`config.mk`:
```
export PLATFORM = ihp-sg13g2
export DESIGN_NAME = mac_lookup_arbiter_flat
export DESIGN_NICKNAME = d
export VERILOG_FILES = /design/src/rtl/mac_lookup_arbiter_pkg.sv /design/src/rtl/mac_lookup_arbiter_if.sv /design/src/rtl/mac_lookup_arbiter_req_queue.sv /design/src/rtl/mac_lookup_arbiter.sv /design/src/flat_wrapper.sv
export SDC_FILE = /design/constraint.sdc
export NUM_CORES = 1
export LEC_CHECK = 0
export ABC_AREA = 1
export BUFFER_PORTS_ARGS = -buffer_cell sg13g2_buf_2
export CELL_PAD_IN_SITES_DETAIL_PLACEMENT = 1
export CELL_PAD_IN_SITES_GLOBAL_PLACEMENT = 1
export CORE_MARGIN = 25
export CORE_UTILIZATION = 52
export CTS_BUF_LIST = sg13g2_buf_4 sg13g2_buf_8
export CTS_CLUSTER_DIAMETER = 50
export DETAILED_ROUTE_END_ITERATION = 8
export PLACE_DENSITY_LB_ADDON = 0.1
export SKIP_LAST_GASP = 1
export SYNTH_ARGS = -nofsm -noshare
export SYNTH_HDL_FRONTEND = slang
export SYNTH_SLANG_ARGS = --single-unit
```
`constraint.sdc`:
```
create_clock -name clk -period 3.1 [get_ports clk]
set_input_delay 0.31 -clock clk [delete_from_list [all_inputs] [get_ports clk]]
set_output_delay 0.31 -clock clk [all_outputs]
set_load 0.03 [all_outputs]
```
`src/rtl/mac_lookup_arbiter_pkg.sv`:
```
// +--------------------------------------------------------------------------+
// | mac_arb_pkg : shared types for the MAC lookup arbiter                    |
// | Rev 1.0                                                                  |
// +--------------------------------------------------------------------------+
`default_nettype none

package mac_arb_pkg;

   typedef logic [47:0] mac_t;
   typedef logic [2:0]  port_t;

   typedef struct packed {
      mac_t  dst_mac;
      mac_t  src_mac;
      port_t src_port;
   } lkp_req_t;

   typedef enum logic [1:0] {
      IDLE     = 2'd0,
      ISSUE    = 2'd1,
      WAIT_RSP = 2'd2
   } arb_state_t;

   localparam port_t FLOOD_PORT_C = 3'b111;

endpackage

`default_nettype wire

```
`src/rtl/mac_lookup_arbiter_if.sv`:
```
// +--------------------------------------------------------------------------+
// | mac_lookup_arbiter_if : request, table and result bundle of the arbiter  |
// | Optional MAC_ARB_STATS_EN adds statistics counters. Rev 1.0              |
// +--------------------------------------------------------------------------+
`default_nettype none

interface mac_lookup_arbiter_if #(
   parameter int NUM_PORTS = 4
);
   import mac_arb_pkg::*;

   logic [NUM_PORTS-1:0]    req_valid;
   logic [48*NUM_PORTS-1:0] req_dst_mac;
   logic [48*NUM_PORTS-1:0] req_src_mac;
   logic [3*NUM_PORTS-1:0]  req_src_port;
   logic                    lkp_valid;
   logic                    lkp_ready;
   mac_t                    lkp_dst_mac;
   mac_t                    lkp_src_mac;
   port_t                   lkp_src_port;
   logic                    rsp_valid;
   port_t                   rsp_dst_port;
   logic [NUM_PORTS-1:0]    res_valid;
   port_t                   res_dst_port;
   logic [NUM_PORTS-1:0]    drop;
   logic                    busy;
`ifdef MAC_ARB_STATS_EN
   logic [16*NUM_PORTS-1:0] grant_cnt;
   logic [16*NUM_PORTS-1:0] drop_cnt;
   logic [15:0]             timeout_cnt;
`endif

   modport slave (
      input  req_valid, req_dst_mac, req_src_mac, req_src_port,
      input  lkp_ready, rsp_valid, rsp_dst_port,
      output lkp_valid, lkp_dst_mac, lkp_src_mac, lkp_src_port,
      output res_valid, res_dst_port, drop, busy
`ifdef MAC_ARB_STATS_EN
      , output grant_cnt, drop_cnt, timeout_cnt
`endif
   );

   modport master (
      output req_valid, req_dst_mac, req_src_mac, req_src_port,
      output lkp_ready, rsp_valid, rsp_dst_port,
      input  lkp_valid, lkp_dst_mac, lkp_src_mac, lkp_src_port,
      input  res_valid, res_dst_port, drop, busy
`ifdef MAC_ARB_STATS_EN
      , input grant_cnt, drop_cnt, timeout_cnt
`endif
   );

endinterface

`default_nettype wire

```
`src/rtl/mac_lookup_arbiter_req_queue.sv`:
```
// +--------------------------------------------------------------------------+
// | mac_req_queue : per-port request FIFO with push/pop/empty/drop           |
// | Rev 1.0                                                                  |
// +--------------------------------------------------------------------------+
`default_nettype none

module mac_req_queue
   import mac_arb_pkg::*;
#(
   parameter int QUEUE_DEPTH = 2
) (
   input  wire       clk,
   input  wire       reset,
   input  wire       i_push,
   input  lkp_req_t  i_data,
   input  wire       i_pop,
   output lkp_req_t  o_data,
   output logic      o_empty,
   output logic      o_drop
);
   localparam int AW = (QUEUE_DEPTH > 1) ? $clog2(QUEUE_DEPTH) : 1;
   localparam int CW = $clog2(QUEUE_DEPTH + 1);

   lkp_req_t         r_mem [QUEUE_DEPTH];
   logic [AW-1:0]    r_wr;
   logic [AW-1:0]    r_rd;
   logic [CW-1:0]    r_cnt;
   logic             w_full;
   logic             w_do_push;
   logic             w_do_pop;

   assign w_full    = (r_cnt == CW'(QUEUE_DEPTH));
   assign o_empty   = (r_cnt == '0);
   assign w_do_pop  = i_pop & ~o_empty;
   // A full queue still accepts a push when it is being popped this cycle
   assign w_do_push = i_push & (~w_full | w_do_pop);
   assign o_drop    = i_push & w_full & ~w_do_pop & ~reset;
   assign o_data    = r_mem[r_rd];

   always_ff @(posedge clk) begin
      if (w_do_push) begin
         r_mem[r_wr] <= i_data;
      end
   end

   always_ff @(posedge clk) begin
      if (reset) begin
         r_wr  <= '0;
         r_rd  <= '0;
         r_cnt <= '0;
      end else begin
         if (w_do_push) begin
            r_wr <= (r_wr == AW'(QUEUE_DEPTH - 1)) ? '0 : r_wr + 1'b1;
         end
         if (w_do_pop) begin
            r_rd <= (r_rd == AW'(QUEUE_DEPTH - 1)) ? '0 : r_rd + 1'b1;
         end
         case ({w_do_push, w_do_pop})
            2'b10:   r_cnt <= r_cnt + 1'b1;
            2'b01:   r_cnt <= r_cnt - 1'b1;
            default: r_cnt <= r_cnt;
         endcase
      end
   end

endmodule

`default_nettype wire

```
`src/rtl/mac_lookup_arbiter.sv`:
```
// +--------------------------------------------------------------------------+
// | mac_lookup_arbiter : round-robin sharing of the MAC table between ports  |
// | Optional MAC_ARB_STATS_EN adds grant/drop/timeout counters. Rev 1.0      |
// +--------------------------------------------------------------------------+
`default_nettype none

module mac_lookup_arbiter
   import mac_arb_pkg::*;
#(
   parameter int    NUM_PORTS   = 4,
   parameter int    QUEUE_DEPTH = 2,
   parameter int    RSP_TIMEOUT = 15,
   parameter port_t FLOOD_PORT  = FLOOD_PORT_C
) (
   input wire                   clk,
   input wire                   reset,
   mac_lookup_arbiter_if.slave  bus
);
   localparam int PW = $clog2(NUM_PORTS);
   localparam int TW = $clog2(RSP_TIMEOUT + 1);

   arb_state_t           r_state;
   logic [PW-1:0]        r_ptr;
   logic [PW-1:0]        r_gnt;
   logic [TW-1:0]        r_cnt;
   logic                 r_lkp_valid;
   lkp_req_t             r_lkp;
   logic [NUM_PORTS-1:0] r_res_valid;
   port_t                r_res_dst;

   lkp_req_t             w_q_data [NUM_PORTS];
   logic [NUM_PORTS-1:0] w_empty;
   logic [NUM_PORTS-1:0] w_drop;
   logic [NUM_PORTS-1:0] w_pop;
   logic                 w_any;
   logic [PW-1:0]        w_sel;
   logic                 w_timeout;

   for (genvar i = 0; i < NUM_PORTS; i++) begin : g_queue
      lkp_req_t w_q_in;
      assign w_q_in.dst_mac  = bus.req_dst_mac[48*i +: 48];
      assign w_q_in.src_mac  = bus.req_src_mac[48*i +: 48];
      assign w_q_in.src_port = bus.req_src_port[3*i +: 3];
      assign w_pop[i]        = (r_state == IDLE) & w_any & (w_sel == PW'(i));

      mac_req_queue #(.QUEUE_DEPTH(QUEUE_DEPTH)) u_queue (
         .clk     (clk),
         .reset   (reset),
         .i_push  (bus.req_valid[i]),
         .i_data  (w_q_in),
         .i_pop   (w_pop[i]),
         .o_data  (w_q_data[i]),
         .o_empty (w_empty[i]),
         .o_drop  (w_drop[i])
      );
   end

   // Descending scan so the last hit is the nearest port at/after r_ptr
   always_comb begin
      int idx;
      idx   = 0;
      w_any = 1'b0;
      w_sel = '0;
      for (int k = NUM_PORTS - 1; k >= 0; k--) begin
         idx = (int'(r_ptr) + k) % NUM_PORTS;
         if (!w_empty[PW'(idx)]) begin
            w_any = 1'b1;
            w_sel = PW'(idx);
         end
      end
   end

   // r_cnt starts at 0 on the cycle after the handshake and the result is
   // registered, so firing at RSP_TIMEOUT-2 lands res_valid RSP_TIMEOUT
   // cycles after the handshake.
   assign w_timeout = (r_state == WAIT_RSP) & ~bus.rsp_valid &
                      (r_cnt == TW'(RSP_TIMEOUT - 2));

   always_ff @(posedge clk) begin
      if (reset) begin
         r_state     <= IDLE;
         r_ptr       <= '0;
         r_gnt       <= '0;
         r_cnt       <= '0;
         r_lkp_valid <= 1'b0;
         r_lkp       <= '0;
         r_res_valid <= '0;
         r_res_dst   <= '0;
      end else begin
         r_res_valid <= '0;
         case (r_state)
            IDLE: begin
               if (w_any) begin
                  r_lkp       <= w_q_data[w_sel];
                  r_lkp_valid <= 1'b1;
                  r_gnt       <= w_sel;
                  r_ptr       <= (w_sel == PW'(NUM_PORTS - 1)) ? '0 : w_sel + 1'b1;
                  r_state     <= ISSUE;
               end
            end
            ISSUE: begin
               if (bus.lkp_ready) begin
                  r_lkp_valid <= 1'b0;
                  r_cnt       <= '0;
                  r_state     <= WAIT_RSP;
               end
            end
            WAIT_RSP: begin
               if (bus.rsp_valid) begin
                  r_res_valid[r_gnt] <= 1'b1;
                  r_res_dst          <= bus.rsp_dst_port;
                  r_state            <= IDLE;
               end else if (w_timeout) begin
                  r_res_valid[r_gnt] <= 1'b1;
                  r_res_dst          <= FLOOD_PORT;
                  r_state            <= IDLE;
               end else begin
                  r_cnt <= r_cnt + 1'b1;
               end
            end
            default: r_state <= IDLE;
         endcase
      end
   end

   assign bus.lkp_valid    = r_lkp_valid;
   assign bus.lkp_dst_mac  = r_lkp.dst_mac;
   assign bus.lkp_src_mac  = r_lkp.src_mac;
   assign bus.lkp_src_port = r_lkp.src_port;
   assign bus.res_valid    = r_res_valid;
   assign bus.res_dst_port = r_res_dst;
   assign bus.drop         = w_drop;
   assign bus.busy         = (r_state != IDLE) | ~(&w_empty);

`ifdef MAC_ARB_STATS_EN
   logic [15:0] r_timeout_cnt;

   for (genvar i = 0; i < NUM_PORTS; i++) begin : g_stats
      logic [15:0] r_grant_cnt;
      logic [15:0] r_drop_cnt;
      always_ff @(posedge clk) begin
         if (reset) begin
            r_grant_cnt <= '0;
            r_drop_cnt  <= '0;
         end else begin
            if (w_pop[i] && (r_grant_cnt != 16'hFFFF)) begin
               r_grant_cnt <= r_grant_cnt + 1'b1;
            end
            if (w_drop[i] && (r_drop_cnt != 16'hFFFF)) begin
               r_drop_cnt <= r_drop_cnt + 1'b1;
            end
         end
      end
      assign bus.grant_cnt[16*i +: 16] = r_grant_cnt;
      assign bus.drop_cnt[16*i +: 16]  = r_drop_cnt;
   end

   always_ff @(posedge clk) begin
      if (reset) begin
         r_timeout_cnt <= '0;
      end else if (w_timeout && (r_timeout_cnt != 16'hFFFF)) begin
         r_timeout_cnt <= r_timeout_cnt + 1'b1;
      end
   end
   assign bus.timeout_cnt = r_timeout_cnt;
`endif

endmodule

`default_nettype wire

```
`src/flat_wrapper.sv`:
```
// flat-port wrapper written by rule: the top's interface ports become plain ports
module mac_lookup_arbiter_flat import mac_arb_pkg::*;
#(
   parameter int    NUM_PORTS   = 4,
   parameter int    QUEUE_DEPTH = 2,
   parameter int    RSP_TIMEOUT = 15,
   parameter port_t FLOOD_PORT  = FLOOD_PORT_C
)
  (clk, reset, bus_req_valid, bus_req_dst_mac, bus_req_src_mac, bus_req_src_port, bus_lkp_ready, bus_rsp_valid, bus_rsp_dst_port, bus_lkp_valid, bus_lkp_dst_mac, bus_lkp_src_mac, bus_lkp_src_port, bus_res_valid, bus_res_dst_port, bus_drop, bus_busy);
  mac_lookup_arbiter_if #(.NUM_PORTS(NUM_PORTS)) bus_i ();
  input wire clk;
  input wire reset;
  input wire logic [$bits(bus_i.req_valid)-1:0] bus_req_valid;
  input wire logic [$bits(bus_i.req_dst_mac)-1:0] bus_req_dst_mac;
  input wire logic [$bits(bus_i.req_src_mac)-1:0] bus_req_src_mac;
  input wire logic [$bits(bus_i.req_src_port)-1:0] bus_req_src_port;
  input wire logic [$bits(bus_i.lkp_ready)-1:0] bus_lkp_ready;
  input wire logic [$bits(bus_i.rsp_valid)-1:0] bus_rsp_valid;
  input wire logic [$bits(bus_i.rsp_dst_port)-1:0] bus_rsp_dst_port;
  output wire logic [$bits(bus_i.lkp_valid)-1:0] bus_lkp_valid;
  output wire logic [$bits(bus_i.lkp_dst_mac)-1:0] bus_lkp_dst_mac;
  output wire logic [$bits(bus_i.lkp_src_mac)-1:0] bus_lkp_src_mac;
  output wire logic [$bits(bus_i.lkp_src_port)-1:0] bus_lkp_src_port;
  output wire logic [$bits(bus_i.res_valid)-1:0] bus_res_valid;
  output wire logic [$bits(bus_i.res_dst_port)-1:0] bus_res_dst_port;
  output wire logic [$bits(bus_i.drop)-1:0] bus_drop;
  output wire logic [$bits(bus_i.busy)-1:0] bus_busy;
  assign bus_i.req_valid = bus_req_valid;
  assign bus_i.req_dst_mac = bus_req_dst_mac;
  assign bus_i.req_src_mac = bus_req_src_mac;
  assign bus_i.req_src_port = bus_req_src_port;
  assign bus_i.lkp_ready = bus_lkp_ready;
  assign bus_i.rsp_valid = bus_rsp_valid;
  assign bus_i.rsp_dst_port = bus_rsp_dst_port;
  assign bus_lkp_valid = bus_i.lkp_valid;
  assign bus_lkp_dst_mac = bus_i.lkp_dst_mac;
  assign bus_lkp_src_mac = bus_i.lkp_src_mac;
  assign bus_lkp_src_port = bus_i.lkp_src_port;
  assign bus_res_valid = bus_i.res_valid;
  assign bus_res_dst_port = bus_i.res_dst_port;
  assign bus_drop = bus_i.drop;
  assign bus_busy = bus_i.busy;
  mac_lookup_arbiter #(.NUM_PORTS(NUM_PORTS), .QUEUE_DEPTH(QUEUE_DEPTH), .RSP_TIMEOUT(RSP_TIMEOUT), .FLOOD_PORT(FLOOD_PORT)) u_core (.clk(clk), .reset(reset), .bus(bus_i));
endmodule
```
# Word-level counts from Yosys, hierarchy flattened

Memory sizes are Yosys's and may differ from the RTL's. A register that Yosys moved wholly into a read port is not among the register bits.
Cells that the tools add are included.

Bits in registers: 133
Memories kept: 4
Output and inout bits: 112
Logic and storage cells: 218
Memory bits (writable): 792

Memory list:

| memory                          | words | width | rd ports | clocked after Yosys merged registers in | write ports | RTL line                           | source |
|---|---|---|---|---|---|---|---|
| u_core.g_queue[0].u_queue.r_mem | 2     | 99    | 1        | 1                                       | 1           | mac_lookup_arbiter_req_queue.sv:24 | `lkp_req_t r_mem [QUEUE_DEPTH];` |
| u_core.g_queue[1].u_queue.r_mem | 2     | 99    | 1        | 1                                       | 1           | mac_lookup_arbiter_req_queue.sv:24 |  |
| u_core.g_queue[2].u_queue.r_mem | 2     | 99    | 1        | 1                                       | 1           | mac_lookup_arbiter_req_queue.sv:24 |  |
| u_core.g_queue[3].u_queue.r_mem | 2     | 99    | 1        | 1                                       | 1           | mac_lookup_arbiter_req_queue.sv:24 |  |

$lt $le $gt $ge: 7
Equality and inequality tests: 23
Reduce and logical (&&, ||, !) cells: 22
Bitwise logic cells: 49
$add $sub $neg: 21
Multiplexer cells: 70

Operator list:

| operator                                             | count |
|---|---|
| binary-select mux 99 bit (select 2 bit)              | 1 |
| 2-to-1 mux 99 bit                                    | 2 |
| 2-to-1 mux 1 bit                                     | 39 |
| bitwise AND 1 bit                                    | 27 |
| equality test 2 bit (second input constant)          | 11 |
| 2-to-1 mux 4 bit                                     | 5 |
| 2-to-1 mux 2 bit                                     | 9 |
| < comparator 2 x 4 -> 1 bit (second input constant)  | 4 |
| NOT 1 bit                                            | 16 |
| one-hot mux 2 bit (2 select lines)                   | 4 |
| nonzero test 2 bit                                   | 8 |
| adder 2 x 1 -> 2 bit (second input constant)         | 6 |
| equality test 2 x 1 -> 1 bit (second input constant) | 6 |
| zero test 2 bit                                      | 6 |
| adder 1 bit (second input constant)                  | 8 |
| binary-select mux 1 bit (select 2 bit)               | 4 |
| one-hot mux 4 bit (2 select lines)                   | 1 |
| AND reduction 4 bit                                  | 2 |
| subtractor 2 x 1 -> 2 bit (second input constant)    | 4 |
| 2-to-1 mux 3 bit                                     | 2 |
| != test 2 bit (second input constant)                | 3 |
| one-hot mux 2 bit (3 select lines)                   | 1 |
| AND reduction 3 bit                                  | 2 |
| OR 1 bit                                             | 5 |
| other kinds (14)                                     | 16 |

# Logic depth before layout (Yosys ltp)

Gate-level depths: netlist (run 1).

Depth after elaboration: 15
Depth in mapped cells: 22

# By module

Synthesis (run 1) repeated with hierarchy kept, for this count alone.

Cell total of the unflattened synthesis: 4810
Area total of the unflattened synthesis: 83723.7 um^2

By module, submodules not included:

| module             | times used | area an instance (um^2) | cells each |
|---|---|---|---|
| mac_req_queue      | 4          | 16848.5                 | 882 |
| mac_lookup_arbiter | 1          | 16329.6                 | 1282 |

# Least setup slack after synthesis (run 1)

Ideal clock, no wire load.

Path kind: flip-flop to output port
From: reg u_core.r_ptr[0]
To: out bus_drop[0]
Arrival: 1.589 ns
Path slack: 1.201 ns
Required time: 2.790 ns
Stages on the path, launching flop included: 19
Path through: dfrbpq_1 buf_16 xor2_1 nand3_1 nand2_2 nand2_2 nand2_1 nand2_2 nand2_2 buf_8 nor2_2 buf_8 nand2_2 nand3_1 buf_8 buf_8 buf_2 nor3_1 buf_1

Word-level cells in the longest chain between the ends: 14
Elaborated cells on any way between the ends: 30
Those cells by class: add/sub: 3; mux: 20; bitwise: 6; reduce/logical: 1

RTL lines:

| item                                                                     | RTL line                           | source |
|---|---|---|
| from (decl)                                                              | mac_lookup_arbiter.sv:23           | `logic [PW-1:0] r_ptr;` |
| from (signal assigned)                                                   | mac_lookup_arbiter.sv:97           | `r_ptr <= (w_sel == PW'(NUM_PORTS - 1)) ? '0 : w_sel + 1'b1;` |
| adder 2 bit                                                              | mac_lookup_arbiter.sv:65           | `idx = (int'(r_ptr) + k) % NUM_PORTS;` |
| binary-select mux 1 bit (select 2 bit)                                   | mac_lookup_arbiter.sv:66           | `if (!w_empty[PW'(idx)]) begin` |
| 2-to-1 mux 1 bit (not written as such) (2 in a row)                      | mac_lookup_arbiter.sv:66           |  |
| 2-to-1 mux 1 bit / 2-to-1 mux 2 bit (equally long branches) (4 in a row) | mac_lookup_arbiter.sv:66           |  |
| bitwise AND 1 bit / zero test 2 bit (equally long branches)              | mac_lookup_arbiter.sv:44           | `assign w_pop[i] = (r_state == IDLE) & w_any & (w_sel == PW'(i));` |
| bitwise AND 1 bit (*)                                                    | mac_lookup_arbiter.sv:44           |  |
| bitwise AND 1 bit (*)                                                    | mac_lookup_arbiter_req_queue.sv:34 | `assign w_do_pop = i_pop & ~o_empty;` |
| NOT 1 bit (*)                                                            | mac_lookup_arbiter_req_queue.sv:37 | `assign o_drop = i_push & w_full & ~w_do_pop & ~reset;` |
| bitwise AND 1 bit (*) (2 in a row)                                       | mac_lookup_arbiter_req_queue.sv:37 |  |
| to (decl)                                                                | flat_wrapper.sv:26                 | `output wire logic [$bits(bus_i.drop)-1:0] bus_drop;` |

Mark *: on every way between the ends. The rest lies on a longest branch, timed or not. The select of a mux whose other input is x is not followed.

# Final worst setup path (run 1)

Same ends and word-level chain as after synthesis.

==> results of run 1 <==
==> Yosys cell counts <==
cell type  number  area (um2)
nor2b_1         5       45.36
a22oi_1        28       303.8
inv_1         238        1295
a21oi_2         1       14.52
nand2b_1      243        2204
buf_1         230        1669
inv_4           1       10.89
tiehi           1       7.258
nand3_1        35       317.5
dfrbpq_1      929       45510
o21ai_1       668        6060
inv_2           3       21.77
buf_8         105        2477
nor2_1        204        1481
buf_16         39        1769
and3_1          1       12.70
buf_4          34       493.5
nand3b_1        3       38.10
buf_2          53       480.8
xor2_1          1       14.52
nand2b_2        1       14.52
a21oi_1       128        1161
xnor2_1         1       14.52
nor2_2          9       97.98
nor3_1         30       272.2
nand2_1      1594       11570
nand4_1       398        4333
nor4_1         68       740.3
nand2_2        24       261.3
nor2b_2         1       12.70
mux2_1        143        2595
a221oi_1        3       43.55
==> sequential cells by signal, summed over array words and instances, names as in the netlist, named ones only <==
name and cells:
u_core.bus.lkp_dst_mac 48, u_core.bus.lkp_src_mac 48, u_core.bus.lkp_src_port 3, u_core.bus.lkp_valid 1
u_core.bus.res_dst_port 3, u_core.bus.res_valid 4, u_core.g_queue.u_queue.r_cnt 8, u_core.g_queue.u_queue.r_mem 792
u_core.g_queue.u_queue.r_rd 4, u_core.g_queue.u_queue.r_wr 4, u_core.r_cnt 4, u_core.r_gnt 2
u_core.r_ptr 2, u_core.r_state 2
==> per-stage QoR <==
stage,cell area (um2),setup slack [ns],instances
after floorplan,92080,1.201,6150
after global placement,94790,0.5781,6854
after detailed placement,94790,0.4411,6854
after CTS,103800,0.2722,7343
after global routing,105700,0.04865,7459
final,105700,0.2892,7459
==> what timing repair did <==
action | 4_1_cts | 5_1_grt
endpoints found under the hold margin | 290 | 182
hold buffers | 182 | 116
setup buffers | 0 | 0
==> final cells by class <==
| class | instances | area share, % |
|---|---|---|
| clock buffers | 232 | 5.176 |
| clock inverters | 75 | 0.5526 |
| inverters | 242 | 1.256 |
| multi-input cells | 3589 | 29.90 |
| flip-flops and latches | 929 | 43.05 |
| tie cells | 929 | 6.378 |
| repair buffers | 1463 | 13.69 |
==> worst max-delay path, delay by kind of cell, from the launching register on <==
| kind | cells | cell delay (ns) |
|---|---|---|
| buffers and inverters | 5 | 0.93 |
| and+or+nand+nor | 8 | 0.87 |
| DFF | 1 | 0.25 |
==> cells by family (layout without fill, tap and decap cells) <==
| family | count (synthesis) | after routing | share of synthesized area, % |
|---|---|---|---|
| compound gates | 828 | 828 | 8.886 |
| buf+inv | 703 | 2012 | 9.629 |
| mux | 143 | 143 | 3.040 |
| xor+xnor | 2 | 2 | 0.03402 |
| flops | 929 | 929 | 53.33 |
| other cells | 1 | 929 | 0.008504 |
| simple gates | 2616 | 2616 | 25.07 |
==> routing by layer <==
| layer | up-vias | share of wire, % |
|---|---|---|
| Metal2 | 21710 | 52 |
| Metal4 | 27 | 6.1 |
| Metal3 | 1839 | 42 |
| Metal1 | 21530 | - |
| Metal5 | - | 0.081 |
==> power groups by stage <==
stage               clock network [mW]  logic, mW  registers [mW]
floorplan                            0       10.7            25.5
finish                            9.54       17.5            25.9
global route                      9.95       19.0            26.2
global placement                     0       16.1            25.7
CTS                               9.36       16.9            25.8
detailed placement                   0       16.6            25.9
==> worst paths after layout <==
path                                                                        from                                          endpoint  slack [ns]  cells after the start
worst max-delay path                                u_core.r_ptr[0]$_SDFFE_PP0P_                                       bus_drop[0]        0.29                     13
worst min-delay path                                         bus_req_dst_mac[26]  u_core.g_queue[0].u_queue.r_mem[1][77]$_DFFE_PP_        0.06                      3
worst max register to register                      u_core.r_ptr[0]$_SDFFE_PP0P_  u_core.g_queue[2].u_queue.r_mem[1][52]$_DFFE_PP_        0.33                     16
worst min register to register  u_core.g_queue[0].u_queue.r_mem[0][48]$_DFFE_PP_  u_core.g_queue[0].u_queue.r_mem[0][48]$_DFFE_PP_        0.29                      2
==> reports/metrics.yaml, run 1 <==
synth_cells: 5222
syn_to_final_growth_pct: 23.87
viasPerCell: 6.047
critPathMaxFanout: 8
die-area_um2: 207100
wl_metal3_um: 111300
fill_cells: 10818
period_minus_slack_ns: 2.811
rows: 106
grt_max_degree: 17
clkSinkCount: 929
crit_arrival_ns: 2.50
start_util_pct: 52.64
status: "finished, violations left"
pwr-share-clk_pct: 18.0
multi_input_area_um2: 31610
layout_common_cells: "nand2_1, dfrbpq_1, tiehi, o21ai_1, buf_1"
p_seq_share_pct: 48.9
switching_power_mw: 17.75
final_max_slew_viol_count: 0
violations: "fanout limit"
tightest_slew_ns: 0.6393
antenna_found_initial: 5
dp_hpwl_um: 204200
critical_path.slowest_cell: "dfrbpq_1"
antenna_cells: 0
grt_most_used_layer: "Metal2"
syn_avg_cell_area_um2: 16.34
grt_usage_pct: 15.53
num_vias: 45106
fmax_mhz: 355.8
grt_pass1_wl_um: 363900
hp-class: "primary input to flop"
dr.pass1.iters: 5
fin_crit_sh_pct: 90.67
hold_slack_ns: 0.06497
comb_power_share_pct: 33.1
ant_nets: 0
fin_nets: 7759
metal2_usage_pct: 39.50
maxCapViolCount: 0
grt_use_metal4_pct: 0.5136
metal4_length_um: 16400
post-route-drc-count: 0
criticalPathCategory: "flop to primary output"
finalPower_mw: 52.95
utilization_pct: 65.20
ys_seq_area_share_pct: 53.33
cp-end-kind: "primary output"
syn_area_um2: 85340
internal_power_mw: 35.20
layout_commonest_cell: "nand2_1"
num_io_pins: 519
gp_congestion: 0.5673
wl_metal2_um: 139600
port-buffer-count: 518
fp.dieW_um: 455.1
drv_fanout: 1
switching_share_pct: 33.52
cts-resized-gates: 0
synth_cell_types: 32
taps: 0
finalSetupViolations: 0
yosysWarnings: 1
power_density_nw_per_um2: 500.9
clk_pin_slew_worst_paths_ns: 0.03
finalSetupTns_ns: 0
die_y_um: 455.1
ctsRootBufferMaster: "buf_8"
cts_made_buffers: 198
max_stage_delay_ns: 0.25
p_leak_nw: 3344
crit_path_start_kind: "flop"
drt_wl_total_um: 267500
overflow: 0
crit_chain: "buf_1, nand2_1, nand2_2, nand2_2, nor2_1, nor2b_2, buf_1, nand2_2, nand3_1, buf_2, buf_2, nor3_1, buf_2"
hold_violations: 0
seqCellArea_um2: 45510
cp.required_ns: 2.79
maxSlewHeadroom_pct: 74.51
ir_drop_v: 0.02243
rsz0062_at_grt: "false"
grt_pass1_vias: 44124
drtIter0Drc: 4077
finClkSkew_ns: 0.02134
htreeDepth: 5
clock_latency_ns: 0.47
core_area_um2: 162100
cts_max_path_buffers: 4
wire_per_inst_um: 35.87
drive_gt1_share_pct: 11.95
metal3_usage_pct: 23.66
synth-seq-cells: 929
cts_tree: "done"
No activity file was read; power rests on OpenSTA's default activity.
==> run 2: changes to the inputs <==
- BUFFER_PORTS_ARGS: -buffer_cell sg13g2_buf_2 -> unset
- DONT_BUFFER_PORTS: unset -> 1
==> reports/metrics.yaml, run 2 (synthesis gave the netlist of run 1 again) <==
layout_commonest_cell: "nand2_1"
hold_slack_ns: -0.0009892  # -0.06596 ns
hp-class: "primary input to flop"
clk_pin_slew_worst_paths_ns: 0.03  # about the same
placed_cells: 6262  # -8.6%
dr.pass1.iters: 5  # unchanged
viasPerCell: 6.128  # +1.3%
crit_path_start_kind: "flop"
overflow: 0  # unchanged
ctsRootBufferMaster: "buf_8"
fill_cells: 10734  # -0.78%
largest_reg_flops: 792  # unchanged
fin_area_um2: 102600  # -2.9%
cts_tree: "done"
die_y_um: 455.1  # unchanged
period_minus_slack_ns: 2.882  # +0.07113 ns
ant_nets: 0  # unchanged
instances_no_fill: 7019  # -5.9%
metal4_length_um: 16720  # +1.9%
drv_fanout: 1  # unchanged
placed_cell_area_um2: 89540  # -5.5%
fp.dieW_um: 455.1  # unchanged
layout_common_cells: "nand2_1, dfrbpq_1, tiehi, o21ai_1, buf_1"
violations: "hold timing, fanout limit"
crit_arrival_ns: 3.24  # +0.74 ns
htreeDepth: 5  # unchanged
fin_crit_sh_pct: 92.97  # +2.3 points
cts_made_buffers: 200  # +1.0%
final_max_slew_viol_count: 0  # unchanged
num_io_pins: 519  # unchanged
tightest_slew_ns: 0.6459  # +0.006689 ns
syn_to_final_growth_pct: 20.24
ir_drop_v: 0.02509  # +12%
reg2reg_slack_ns: 0.22  # -0.11 ns
maxSlewHeadroom_pct: 74.24  # -0.27 points
grt_pass1_wl_um: 367200  # +0.89%
port-buffer-count: 0  # -100%
critPathMaxFanout: 8  # unchanged
grt_max_degree: 172  # +155
die-area_um2: 207100  # unchanged
clock_latency_ns: 0.49  # +0.02 ns
start_util_pct: 52.64  # unchanged
cts_max_path_buffers: 4  # unchanged
num_vias: 43009  # -4.6%
power_density_nw_per_um2: 510.6  # +1.9%
drt_wl_total_um: 262400  # -1.9%
top_layer_used: "Metal5"
cp.required_ns: 3.45  # +0.66 ns
rows: 106  # unchanged
dp_hpwl_um: 198500  # -2.8%
clkSinkCount: 929  # unchanged
seqCellArea_um2: 45510  # unchanged
rsz0062_at_grt: "false"
fin_nets: 7309  # -5.8%
multi_input_area_um2: 31610  # about the same
maxCapViolCount: 0  # unchanged
finalSetupTns_ns: 0  # unchanged
p_leak_nw: 3582  # +7.1%
taps: 0  # unchanged
drive_gt1_share_pct: 5.447  # -6.5 points
hold_violations: 1  # +1
status: "finished, violations left"
wl_metal3_um: 112200  # +0.79%
post-route-drc-count: 0  # unchanged
drtIter0Drc: 3494  # -14%
gp_congestion: 0.5682  # +0.16%
antenna_found_initial: 13  # +8
finalSetupViolations: 0  # unchanged
grt_usage_pct: 15.78  # +0.25 points
grt_pass1_vias: 43414  # -1.6%
fmax_mhz: 347.0  # -2.5%
wl_metal2_um: 132700  # -4.9%
cp-end-kind: "flop"
core_area_um2: 162100  # unchanged
wire_per_inst_um: 37.38  # +4.2%
top_register: "u_core.g_queue.u_queue.r_mem"
criticalPathCategory: "flop to flop"
finClkSkew_ns: 0.02142  # +0.00007410 ns
[run 2: routing by layer]
layer   vias to the layer above  track usage (%)
Metal1                    20644                -
Metal2                    20661            38.86
Metal3                     1650            24.31
Metal4                       54            1.359
Metal5                        -          0.08774
[run 2: repair_timing]
item	CTS	global route
hold endpoints to repair	811	4
setup endpoints to repair	0	4
hold buffers	415	1
gates resized for setup	0	3
setup buffers	0	0
[run 2: final timing paths]
path                                                          from                                          endpoint  cells past startpoint
setup / recovery                      u_core.r_ptr[0]$_SDFFE_PP0P_  u_core.g_queue[2].u_queue.r_mem[0][46]$_DFFE_PP_                     17
hold / removal                                    bus_req_valid[2]  u_core.g_queue[2].u_queue.r_mem[1][47]$_DFFE_PP_                      2
setup reg to reg                      u_core.r_ptr[0]$_SDFFE_PP0P_  u_core.g_queue[2].u_queue.r_mem[0][46]$_DFFE_PP_                     17
hold reg to reg   u_core.g_queue[2].u_queue.r_mem[1][65]$_DFFE_PP_  u_core.g_queue[2].u_queue.r_mem[1][65]$_DFFE_PP_                      2
[run 2: stage by stage]
stage               util [%]  setup slack [ns]  total power [mW]
floorplan                  -             1.201             36.25
global placement       55.22            0.5038             41.34
detailed placement     55.23            0.4045             41.93
CTS                    63.16            0.1296             51.75
global route           63.27           0.02349             54.75
finish                 63.29            0.2181             52.40
[run 2: power breakdown]
group / internal [mW] / switching [mW]
clock: 5.63 / 3.91
sequential: 23.8 / 2.67
combinational: 5.46 / 11.0
[run 2: final cells by class]
class	instances	area share (%)
clock inverters	82	0.6153
tie cells	929	6.570
multi-input cells	3589	30.81
clock buffers	231	5.310
flip-flops and latches	929	44.35
diodes	6	0.03183
inverters	242	1.294
repair buffers	1011	11.02
[run 2: worst max-delay path, cell delays in order (launching register included)]
cell	delay (ns)
dfrbpq_1	0.21
buf_2	0.15
xor2_1	0.15
nand3_1	0.15
nand2_2	0.08
nand2_2	0.06
nand3_1	0.08
nand2_2	0.12
buf_1	0.13
nor2_2	0.17
nand2_2	0.09
nand3_1	0.14
buf_1	0.23
buf_1	0.21
buf_1	0.18
nand4_1	0.11
dlygate4sd3_1	0.43
nand2_1	0.06
==> run 3: changes to the inputs <==
- CORE_UTILIZATION: 52 -> 51
- clock period: 3.1 -> 2.8 ns (I/O delays scaled with it)
==> reports/metrics.yaml, run 3 (synthesis gave the netlist of run 1 again) <==
top_register: "u_core.g_queue.u_queue.r_mem"
clkSinkCount: 929  # unchanged
overflow: 0  # unchanged
grt_max_degree: 147  # -15%
post-route-drc-count: 0  # unchanged
wire_per_inst_um: 37.08  # -0.80%
drv_fanout: 2  # +1
seqCellArea_um2: 45510  # unchanged
period_minus_slack_ns: 2.578  # -0.3037 ns
criticalPathCategory: "flop to flop"
grt_usage_pct: 15.49  # -0.28 points
antenna_cells: 0  # -6
metal3_usage_pct: 23.68  # -0.63 points
ir_drop_v: 0.02229  # -11%
finalSetupTns_ns: 0  # unchanged
ant_nets: 0  # unchanged
layout_common_cells: "nand2_1, dfrbpq_1, tiehi, o21ai_1, buf_1"
metal2_usage_pct: 38.44  # -0.41 points
gp_congestion: 0.5603  # -1.4%
cts_made_buffers: 200  # unchanged
dr.pass1.iters: 6  # +1
syn_to_final_growth_pct: 20.47
clk_pin_slew_worst_paths_ns: 0.03  # about the same
antenna_found_initial: 8  # -5
p_leak_nw: 3795  # +6.0%
utilization_pct: 62.23  # -1.1 points
cts_tree: "done"
hold_slack_ns: -0.03622  # -0.03523 ns
maxCapViolCount: 0  # unchanged
dp_hpwl_um: 197700  # -0.37%
drt_wl_total_um: 261000  # -0.54%
violations: "hold timing, fanout limit"
cts_max_path_buffers: 4  # unchanged
instances_no_fill: 7037  # +0.26%
clock_latency_ns: 0.48  # about the same
port-buffer-count: 0  # unchanged
die-area_um2: 210700  # +1.7%
htreeDepth: 5  # unchanged
largest_reg_flops: 792  # unchanged
fill_cells: 10869  # +1.3%
maxSlewHeadroom_pct: 80.57  # +6.3 points
status: "finished, violations left"
finalPower_mw: 57.75  # +10%
die_y_um: 459.1  # +0.87%
crit_path_start_kind: "flop"
core_area_um2: 165200  # +1.9%
ctsRootBufferMaster: "buf_8"
critPathMaxFanout: 8  # unchanged
cp-end-kind: "flop"
grt_use_metal4_pct: 1.201  # -0.16 points
grt_pass1_vias: 43229  # -0.43%
viasPerCell: 6.069  # -0.96%
power_density_nw_per_um2: 561.7  # +10%
layout_commonest_cell: "nand2_1"
num_vias: 42706  # -0.70%
hp-class: "primary input to flop"
drive_gt1_share_pct: 5.230  # -0.22 points
cp.required_ns: 3.15  # -0.30 ns
placed_cells: 6280  # +0.29%
grt_most_used_layer: "Metal2"
fp.dieW_um: 459.1  # +0.87%
finClkSkew_ns: 0.02498  # +0.003565 ns
fin_crit_sh_pct: 92.08  # -0.88 points
num_io_pins: 519  # unchanged
grt_pass1_wl_um: 364100  # -0.84%
rsz0062_at_grt: "false"
fin_nets: 7341  # +0.44%
final_max_slew_viol_count: 0  # unchanged
fmax_mhz: 387.9  # +12%
drtIter0Drc: 3342  # -4.4%
tightest_slew_ns: 0.4872  # -0.1587 ns
hold_violations: 99  # +98
multi_input_area_um2: 31620  # about the same
taps: 0  # unchanged
finalSetupViolations: 0  # unchanged
start_util_pct: 51.66  # -0.98 points
rows: 107  # +0.94%
crit_arrival_ns: 2.92  # -0.32 ns
-- run 3: through the flow --
step	area [um2]	setup WS (ns)	hold WS, ns
2_1_floorplan	92080	0.9311	0.2625
3_3_place_gp	89680	0.3842	0.2721
3_5_place_dp	89680	0.3125	0.2759
4_1_cts	102500	0.03502	0.0006481
5_1_grt	102800	0.03420	-0.03620
6_report	102800	0.2217	-0.03622
-- run 3: area by class of cell --
class                      count  area share (%)
sequential                   929           44.27
multi-input combinational   3589           30.76
timing repair buffer        1043           11.33
tie                          929           6.558
clock buffer                 229           5.254
inverter                     242           1.292
clock inverter                76          0.5400
-- run 3: layer usage --
layer	share of wire, %	wire length [um]
Metal5	0.30	775
Metal2	52	134500
Metal4	5.5	14440
Metal3	43	111200
-- run 3: critical path, stage by stage (launching register included) --
cell and delay [ns]:
dfrbpq_1 0.26, buf_1 0.16, xnor2_1 0.11, nand3_1 0.12
nand2_2 0.05, nand2_2 0.07, nand3_1 0.09, nand2_2 0.13
buf_1 0.12, nor2_2 0.12, nand2_2 0.06, nand3_1 0.06
buf_8 0.11, buf_2 0.13, buf_2 0.15, buf_2 0.15
nand4_1 0.09, dlygate4sd3_1 0.41, nand2_1 0.04
-- run 3: path summary, 6_finish.rpt --
check | from | to | slack (ns) | depth (start not counted)
worst max register to register | u_core.r_ptr[0]$_SDFFE_PP0P_ | u_core.g_queue[0].u_queue.r_mem[1][25]$_DFFE_PP_ | 0.22 | 18
worst min-delay path | bus_req_valid[0] | u_core.g_queue[0].u_queue.r_mem[1][28]$_DFFE_PP_ | -0.04 | 2
worst min register to register | u_core.g_queue[2].u_queue.r_mem[1][56]$_DFFE_PP_ | u_core.g_queue[2].u_queue.r_mem[1][56]$_DFFE_PP_ | 0.28 | 2
worst max-delay path | u_core.r_ptr[0]$_SDFFE_PP0P_ | u_core.g_queue[0].u_queue.r_mem[1][25]$_DFFE_PP_ | 0.22 | 18
-- run 3: power by group --
group	total (mW)	internal, mW	switching (mW)
registers	29.3	26.3	2.98
logic	18.0	6.11	11.9
clock network	10.4	6.16	4.27
-- run 3: timing repair --
item                       CTS  global route
gates resized for setup      0             7
hold endpoints to repair   811             7
setup endpoints to repair    0             5
hold buffers               419             7
setup buffers                0             4
